$ cat src/rtl/s38417_lane_check.sv
// Lane-check stage: sweeps slots 0..2 of a 13x3 bank against a latched expected vector and commits a sticky verdict.
// Optional LANE_CHECK_MASK_EN adds mask_data, which removes masked lanes from the verdict (lane 0 mask beats lane0_en).
module s38417_lane_check #(
  parameter int LANES = 13,
  parameter int SLOTS = 3
) (
  input  logic             CK,
  input  logic             RN,
  input  logic             load_valid,
  input  logic [3:0]       load_lane,
  input  logic [1:0]       load_slot,
  input  logic             load_data,
  input  logic             start,
  input  logic [LANES-1:0] exp_data,
  input  logic             lane0_en,
  input  logic             commit_en,
`ifdef LANE_CHECK_MASK_EN
  input  logic [LANES-1:0] mask_data,
`endif
  output logic [SLOTS-1:0] slot_sel,
  output logic             busy,
  output logic             done,
  output logic             fail,
  output logic [3:0]       fail_lane,
  output logic             res_q
);

  typedef enum logic [1:0] {S_IDLE, S_SWEEP, S_DONE} state_t;

  state_t           r_state, w_state_nxt;
  logic [1:0]       r_slot;
  logic [SLOTS-1:0] r_slot_sel;
  logic [SLOTS-1:0] r_bank [LANES];
  logic [LANES-1:0] r_exp;
  logic             r_lane0_en;
  logic             r_sticky;
  logic [3:0]       r_fail_lane;
  logic             r_res;
  logic             w_accept, w_busy, w_done;
  logic [LANES-1:0] w_mism;
  logic [3:0]       w_low;
`ifdef LANE_CHECK_MASK_EN
  logic [LANES-1:0] r_mask;
`endif

  always_ff @(posedge CK or negedge RN) begin
    if (!RN) r_state <= S_IDLE;
    else     r_state <= w_state_nxt;
  end

  always_comb begin
    w_state_nxt = r_state;
    w_accept    = 1'b0;
    w_busy      = 1'b0;
    w_done      = 1'b0;
    case (r_state)
      S_IDLE: begin
        if (start) begin
          w_accept    = 1'b1;
          w_state_nxt = S_SWEEP;
        end
      end
      S_SWEEP: begin
        w_busy = 1'b1;
        if (r_slot == 2'(SLOTS - 1)) w_state_nxt = S_DONE;
      end
      S_DONE: begin
        w_busy      = 1'b1;
        w_done      = 1'b1;
        w_state_nxt = S_IDLE;
      end
      default: w_state_nxt = S_IDLE;
    endcase
  end

  // Compare reads registered bank contents, so a same-cycle write is seen only by later sweeps.
  always_comb begin
    w_mism = '0;
    for (int l = 0; l < LANES; l++) w_mism[l] = r_bank[l][r_slot] ^ r_exp[l];
    if (!r_lane0_en) w_mism[0] = 1'b1;
`ifdef LANE_CHECK_MASK_EN
    w_mism = w_mism & ~r_mask;
`endif
    w_low = 4'd15;
    for (int l = LANES - 1; l >= 0; l--) begin
      if (w_mism[l]) w_low = 4'(l);
    end
  end

  always_ff @(posedge CK or negedge RN) begin
    if (!RN) begin
      for (int l = 0; l < LANES; l++) r_bank[l] <= '0;
    end else if (load_valid && (load_lane < 4'(LANES)) && (load_slot < 2'(SLOTS))) begin
      r_bank[load_lane][load_slot] <= load_data;
    end
  end

  always_ff @(posedge CK or negedge RN) begin
    if (!RN) begin
      r_slot      <= '0;
      r_slot_sel  <= '0;
      r_exp       <= '0;
      r_lane0_en  <= 1'b0;
      r_sticky    <= 1'b0;
      r_fail_lane <= 4'd15;
      r_res       <= 1'b0;
`ifdef LANE_CHECK_MASK_EN
      r_mask      <= '0;
`endif
    end else if (w_accept) begin
      r_slot      <= '0;
      r_slot_sel  <= {{(SLOTS-1){1'b0}}, 1'b1};
      r_exp       <= exp_data;
      r_lane0_en  <= lane0_en;
      r_sticky    <= 1'b0;
      r_fail_lane <= 4'd15;
`ifdef LANE_CHECK_MASK_EN
      r_mask      <= mask_data;
`endif
    end else if (r_state == S_SWEEP) begin
      r_sticky <= r_sticky | (|w_mism);
      if (w_low < r_fail_lane) r_fail_lane <= w_low;
      if (r_slot == 2'(SLOTS - 1)) begin
        r_slot     <= '0;
        r_slot_sel <= '0;
      end else begin
        r_slot     <= r_slot + 2'd1;
        r_slot_sel <= r_slot_sel << 1;
      end
    end else if ((r_state == S_DONE) && commit_en) begin
      r_res <= r_sticky;
    end
  end

  assign slot_sel  = r_slot_sel;
  assign busy      = w_busy;
  assign done      = w_done;
  assign fail      = r_sticky;
  assign fail_lane = r_fail_lane;
  assign res_q     = r_res;

endmodule

$ cat config.mk
export PLATFORM = asap7
export DESIGN_NAME = s38417_lane_check
export DESIGN_NICKNAME = d
export VERILOG_FILES = /design/src/rtl/s38417_lane_check.sv
export SDC_FILE = /design/constraint.sdc
export NUM_CORES = 1
export LEC_CHECK = 0
export BUFFER_PORTS_ARGS = -buffer_cell BUFx2_ASAP7_75t_R
export CAP_MARGIN = 15
export CORE_MARGIN = 1.2
export CORE_UTILIZATION = 55
export CORNER = BC
export CTS_CLUSTER_DIAMETER = 15
export DETAILED_ROUTE_END_ITERATION = 8
export MAX_ROUTING_LAYER = M5
export PLACE_DENSITY = 0.82
export SLEW_MARGIN = 20
export SYNTH_ARGS = -nofsm -noshare
export SYNTH_HDL_FRONTEND = slang
export SYNTH_SLANG_ARGS = --single-unit
$ cat constraint.sdc
# times in ps, capacitances in fF
create_clock -name CK -period 303 [get_ports CK]
set_clock_uncertainty 15 [all_clocks]
set_input_delay 15.15 -clock CK [delete_from_list [all_inputs] [get_ports CK]]
set_output_delay 15.15 -clock CK [all_outputs]
set_load 5 [all_outputs]
==> summary.md, run 1 <==
| Metric | Value |
|---|---|
| Status | finished, violations left |
| Violated checks | setup timing |
| Cell count after synthesis | 473 |
| Layout area overhead | 24.42% |
| Die W | 13.48 µm |
| Die H | 13.48 µm |
| RR Endpoint | fail_lane[0] |
| Crit share post-route | 105.8% |
| Synth Cell Area | 67.48 µm² |
| Clock share of power | 12.1% |
| FF-to-FF setup slack | -17 ps |
| Commonest non-fill, non-tap cell in the layout | BUFx2 |
| Setup ws final | -17.49 ps |
| Largest net degree at the start of global routing | 40 |
| Pwr dens | 24,780 nW/µm² |
| Reg-to-Reg Start | r_slot[1] |
| Reg clk slew, reported paths | 17 ps |
| # diodes | 0 |
| Sw Ratio | 41.36% |
| Largest family of logic cells by synthesized area | compound AO/OA/AOI/OAI gates |
| DR vias | 5,199 |
| Tmin final | 320.5 ps |
| Critical path fanouts, max | 12 |
| Setup CP Type | reg -> reg |
| IO buf count | 36 |
| Simple-Gate Fraction of Synth Area | 25.56% |
| First-pass GRT wire length | 2.287 mm |
| Yosys synthesis warning count | 1 |
| Vias in the first global route | 4,855 |
| GRT Total Usage | 12.42% |
| Detailed-route vias per instance | 7.035 |
| Starting Density | 56.72% |
| Row cnt | 40 |
| Core area | 119.0 µm² |
| Non-Filler Instances | 739 |
| CTS tree | built |
| Num CTS Buffers | 9 |
| Fmax | 3120 MHz |
| Ys async rst share | 100.0% |
| Die ar. | 181.6 µm² |
| Antenna Nets Post-Route | 0 |
| Sequential share of power | 25.2% |
| XOR/XNOR share of the synthesized area | 0.2377% |
| Crit path launch | r_slot[1] |
| Share of cells above drive strength 1 | 42.94% |
| Final setup fails | 4 |
| CP Launch Type | flip-flop |
| Max_slew headroom | 64.90% |
| Most frequent cells in the layout | BUFx2 (97), DFFASRHQNx1 (66), TIEHIx1 (66) |
| Arr. time, crit path | 338 ps |
| Syn avg cell area | 0.1427 µm² |
| Wire per inst | 1.978 µm |
| Total overflow reported by the global router | 0 |
| Net Sw Power | 860.6 µW |
| Combinational power share | 62.7% |
| CTS Root Buffer Type | BUFx4 |
| RePlAce Congestion | 0.6351 |
| Worst-Margin Slew | 112.3 ps |
| Power, Total | 2.081 mW |
| CP endpoint | fail_lane[0] |
| # IOs | 37 |
| Worst EP required | 321 ps |
| Initial DRC count | 131 |
| Internal power | 1.220 mW |
| Critical Path End Type | flip-flop |
| # H-tree levels | 3 |
| Final hold vios | 0 |
| Dpl hpwl | 1.002 mm |
| Slew Viols, Final | 0 |
| DRC | 0 |
| Adder-cell share of the synthesized area | 0% |
| Leakage | 43.39 nW |
| Synth unique cells | 36 |
| Hold Crit Class | in -> reg |
| Worst-Skew Late Latency | 47 ps |
| Clk buf depth | 2 |
| Final WL | 1.462 mm |
| Final net count | 680 |
| Compound-Gate Fraction of Synth Area | 30.08% |
| Max-cap violations | 0 |
| Main synth FF type | DFFASRHQNx1 |
| First-pass DRT Iterations | 4 |
| Placed cell count | 652 |
| RSZ-0062 raised after global routing | true |
| FF+latch count, synth | 66 |
| Clk sinks | 66 |
| Worst Reg-to-Reg Cells | 11 |
| Share of the yosys chip area belonging to registers | 37.08% |
| Worst-case vdd ir drop | 14.83 mV |
metrics by stage:
| step | setup WS [ps] | TNS [ps] | hold slack (ps) | util [%] | cell area, µm² |
|---|---|---|---|---|---|
| floorplan | -8.847 | -35.39 | -25.64 | - | 70.35 |
| global placement | -11.49 | -45.88 | 22.44 | 63.57 | 75.63 |
| detailed placement | -16.18 | -63.82 | 22.95 | 63.57 | 75.63 |
| CTS | -15.55 | -61.15 | 0.5089 | 69.31 | 82.46 |
| global route | -21.63 | -85.28 | 0.1941 | 70.56 | 83.95 |
| finish | -17.49 | -68.46 | 1.538 | 70.56 | 83.95 |
worst max-delay path, cell delays in order, from the launching register on:
cell and delay [ps]:
DFFASRHQNx1 47, BUFx6f 18, INVx6 8, BUFx12f 16, OR4x1 34, OA221x2 27
AND5x2 20, AND5x1 18, OR4x1 27, OA211x2 34, NOR2x2 14, AO211x2 22
how the worst min path moves through the flow:
stage,endpoint,startpoint,cells after the start
after floorplan,fail_lane[0],RN,0
after global placement,r_exp[8],RN,1
after detailed placement,r_exp[10],RN,1
after CTS,r_exp[9],exp_data[9],5
after global routing,r_exp[9],exp_data[9],5
final,r_exp[9],exp_data[9],5
metal layers:
layer	GRT usage [%]	wire, µm	vias to the layer above
M1	-	-	1994
M2	22.14	565	2880
M3	20.25	767	304
M4	2.012	111	21
M5	1.868	18	0
M6	-	0	0
M7	-	0	-
area by class of cell:
| cell class | count | area [µm²] |
|---|---|---|
| well taps | 80 | 2.333 |
| multi-input cells | 328 | 38.17 |
| clock buffers | 13 | 1.531 |
| tie cells | 66 | 2.887 |
| fillers | 550 | 35.02 |
| clock inverters | 3 | 0.2479 |
| repair buffers | 136 | 11.62 |
| flip-flops and latches | 66 | 25.02 |
| inverters | 47 | 2.143 |
synth_stat cells, types with 7 or more instances:
library cell,instances,area [µm²]
OR4x1,26,2.654
OA31x2,8,1.750
OA21x2,47,4.797
NOR2x1,11,0.9623
INVx1,45,1.968
AOI211x1,17,2.974
AO211x2,20,4.666
OAI21x1,7,0.8165
DFFASRHQNx1,66,25.02
AND2x2,35,3.062
OR5x1,8,0.9331
BUFx2,24,1.750
OR3x1,16,1.400
AO21x1,25,2.187
AND4x1,15,1.531
NAND2x1,57,4.986
registers in the layout, indices dropped and copies added (netlist names):
register,cells
slot_sel,3
fail,1
r_lane0_en,1
res_q,1
fail_lane,4
r_slot,2
r_state,2
r_bank,39
r_exp,13
kinds of logic after synthesis:
logic type	Yosys count
compound gates	143
xor+xnor	1
flops	66
other cells	1
simple gates	184
buf+inv	78
repair_timing:
action | in CTS | in global routing
endpoints found under the hold margin | 78 | 0
gates resized for setup | 3 | 13
setup buffers | 6 | 5
setup endpoints to repair | 4 | 4
cloned | 1 | 1
pin swaps | 2 | 13
hold buffers | 58 | 0
power by group through the flow:
| stage | Clock, mW | Combinational [mW] | Sequential, mW |
|---|---|---|---|
| 5_1_grt | 0.264 | 1.35 | 0.529 |
| 2_1_floorplan | 0 | 0.953 | 0.513 |
| 3_5_place_dp | 0 | 1.17 | 0.531 |
| 4_1_cts | 0.254 | 1.23 | 0.522 |
| 6_report | 0.253 | 1.30 | 0.524 |
| 3_3_place_gp | 0 | 1.15 | 0.529 |
Power figures use the tool's default switching activity.
==> run 2, diff against run 1 <==
--- a/config.mk
+++ b/config.mk
@@ -14,6 +14,7 @@
 export DETAILED_ROUTE_END_ITERATION = 8
 export MAX_ROUTING_LAYER = M5
 export PLACE_DENSITY = 0.82
+export REMOVE_ABC_BUFFERS = 1
 export SLEW_MARGIN = 20
 export SYNTH_ARGS = -nofsm -noshare
 export SYNTH_HDL_FRONTEND = slang
==> run 2 against run 1 <==
  * The run still ends with setup timing unresolved
  * Critical path type unchanged
  * Final cell count grew 2.0%
  * Largest cell class unchanged
  * Die area is the same
  * Worst setup slack is essentially flat
  * Sequential share of layout area shrank 0.19 points
  * Global-route usage grew 1.2 points
  * Sequential cell count is the same
  * Critical path depth grew 1
  * Combinational power is essentially flat
==> summary.md, run 2 (same netlist as run 1, synthesis figures left out) <==
| Metric | Value |
|---|---|
| Worst EP required | 323 ps (+2 ps) |
| Hold Crit Class | in -> reg |
| M4 wire length | 144 µm (+30%) |
| Fmax | 3121 MHz (about the same) |
| Status | finished, violations left |
| Leakage | 43.85 nW (+1.0%) |
| WL M3 | 795 µm (+3.7%) |
| Final WL | 1.496 mm (+2.3%) |
| Worst-case vdd ir drop | 13.01 mV (-12%) |
| Most frequent cells in the layout | BUFx2 (101), DFFASRHQNx1 (66), TIEHIx1 (66) |
| Final net count | 695 (+2.2%) |
| Setup CP Type | reg -> reg |
| Antenna Nets Post-Route | 0 (unchanged) |
| Total overflow reported by the global router | 0 (unchanged) |
| GRT Total Usage | 13.62% (+1.2 points) |
| Max_slew headroom | 45.83% (-19 points) |
| Violated checks | setup timing |
| CTS tree | built |
| Largest net degree at the start of global routing | 48 (+20%) |
| First-pass GRT wire length | 2.445 mm (+6.9%) |
| IO buf count | 36 (unchanged) |
| Vias in the first global route | 5,082 (+4.7%) |
| Pwr dens | 24,470 nW/µm² (-1.3%) |
| Tmin final | 320.4 ps (-0.04050 ps) |
| Wire length on M2 | 534 µm (-5.5%) |
| Clk buf depth | 2 (unchanged) |
| Max-cap violations | 0 (unchanged) |
| Reg area | 25.02 µm² (unchanged) |
| CP Launch Type | flip-flop |
| RSZ-0062 raised after global routing | true |
| Layout fillers | 575 (+4.5%) |
| # IOs | 37 (unchanged) |
| Layout area overhead | 25.22% |
| Critical Path End Type | flip-flop |
| Hold WS | 0.3271 ps (-1.211 ps) |
| Arr. time, crit path | 341 ps (+2 ps) |
| Setup ws final | -17.45 ps (+0.04050 ps) |
| Critical path fanouts, max | 6 (-6) |
| Wire per inst | 1.984 µm (+0.29%) |
| # diodes | 0 (unchanged) |
| RePlAce Congestion | 0.6392 (+0.65%) |
| Utilization after layout | 71.02% (+0.45 points) |
| Commonest non-fill, non-tap cell in the layout | BUFx2 |
| Placed cell count | 662 (+1.5%) |
| DR vias | 5,285 (+1.7%) |
| Slew Viols, Final | 0 (unchanged) |
| Clk sinks | 66 (unchanged) |
| Die H | 13.48 µm (unchanged) |
| Die ar. | 181.6 µm² (unchanged) |
| Final hold vios | 0 (unchanged) |
| DRC | 0 (unchanged) |
| Multi-input gate area | 37.82 µm² (-0.92%) |
| Dpl hpwl | 1.032 mm (+3.0%) |
| Core area | 119.0 µm² (unchanged) |
| Num CTS Buffers | 9 (unchanged) |
| Reg clk slew, reported paths | 18 ps (about the same) |
| Worst-Skew Late Latency | 48 ps (about the same) |
| # H-tree levels | 3 (unchanged) |
| Row cnt | 40 (unchanged) |
| Crit share post-route | 105.8% (about the same) |
| CTS Root Buffer Type | BUFx4 |
| Worst-Margin Slew | 173.4 ps (+61.05 ps) |
| Final setup fails | 4 (unchanged) |
| First-pass DRT Iterations | 4 (unchanged) |
| Initial DRC count | 195 (+49%) |
| Non-Filler Instances | 754 (+2.0%) |
| Max reg flops | 39 (unchanged) |
| Share of cells above drive strength 1 | 44.21% (+1.3 points) |
| Largest Register | r_bank |
| Starting Density | 56.72% (unchanged) |
| Detailed-route vias per instance | 7.009 (-0.37%) |
| Die W | 13.48 µm (unchanged) |
run 2: changes by cell type in the layout (fill, tap and decap cells not counted), sizes merged:
| cell | previous run | this run |
|---|---|---|
| BUF | 149 | 161 |
| INV | 50 | 53 |
run 2: final cells by class:
cell class                      instances  share of cell area, %
Timing Repair Buffer                  151                  15.03
Inverter                               47                  2.537
Sequential cell                        66                  29.61
Clock inverter                          6                 0.5867
Clock buffer                           10                  1.294
Tap cell                               80                  2.761
Tie cell                               66                  3.417
Multi-Input combinational cell        328                  44.76
run 2: metal layers:
layer	share of wire [%]	up-vias	global-route usage [%]
M7	0	-	-
M5	1.5	0	2.183
M3	53	330	22.40
M4	9.6	25	2.887
M1	-	2024	-
M2	36	2906	23.26
M6	0	0	-
run 2: worst paths after layout:
path	from	endpoint	slack (ps)	cells after the start
setup / recovery	r_slot[1]	fail_lane[3]	-17	12
hold / removal	load_data	r_bank[1]	0.3	2
setup reg to reg	r_slot[1]	fail_lane[3]	-17	12
hold reg to reg	slot_sel[0]	slot_sel[1]	24	1
max in group asynchronous	RN	r_bank[33]	182	4
min in group asynchronous	RN	r_exp[10]	1	3
run 2: metrics by stage:
stage               instance area (µm²)  worst slack (ps)  total power [mW]  setup TNS, ps
floorplan                         67.72            -107.7             1.418         -465.6
global placement                  76.44            -7.883             1.700         -26.73
detailed placement                76.44            -13.92             1.726         -51.29
CTS                               84.24            -13.03             2.047         -51.27
global route                      84.49            -24.13             2.130         -95.09
finish                            84.49            -17.45             2.067         -68.80
run 2: power by group:
part / switching [mW] / internal, mW
sequential: 0.0872 / 0.432
combinational: 0.645 / 0.671
clock: 0.135 / 0.0973
total: 0.867 / 1.20
run 2: worst max-delay path, stage by stage (launching register included):
cell and delay, ps:
DFFASRHQNx1 48, BUFx6f 21, INVx6 10, BUFx12f 15, AOI211x1 16, BUFx3 19, AOI211x1 19, AND4x1 30
AND5x1 31, OR4x1 14, AO221x2 29, OA21x2 19, AO211x2 17
run 2: timing repair:
| item | 4_1_cts | 5_1_grt |
|---|---|---|
| gates cloned | 2 | 1 |
| hold endpoints to repair | 94 | 1 |
| setup buffers | 8 | 0 |
| hold buffers | 64 | 1 |
| endpoints found under the setup margin | 4 | 4 |
| pin swaps | 13 | 9 |
| gates resized for setup | 12 | 2 |
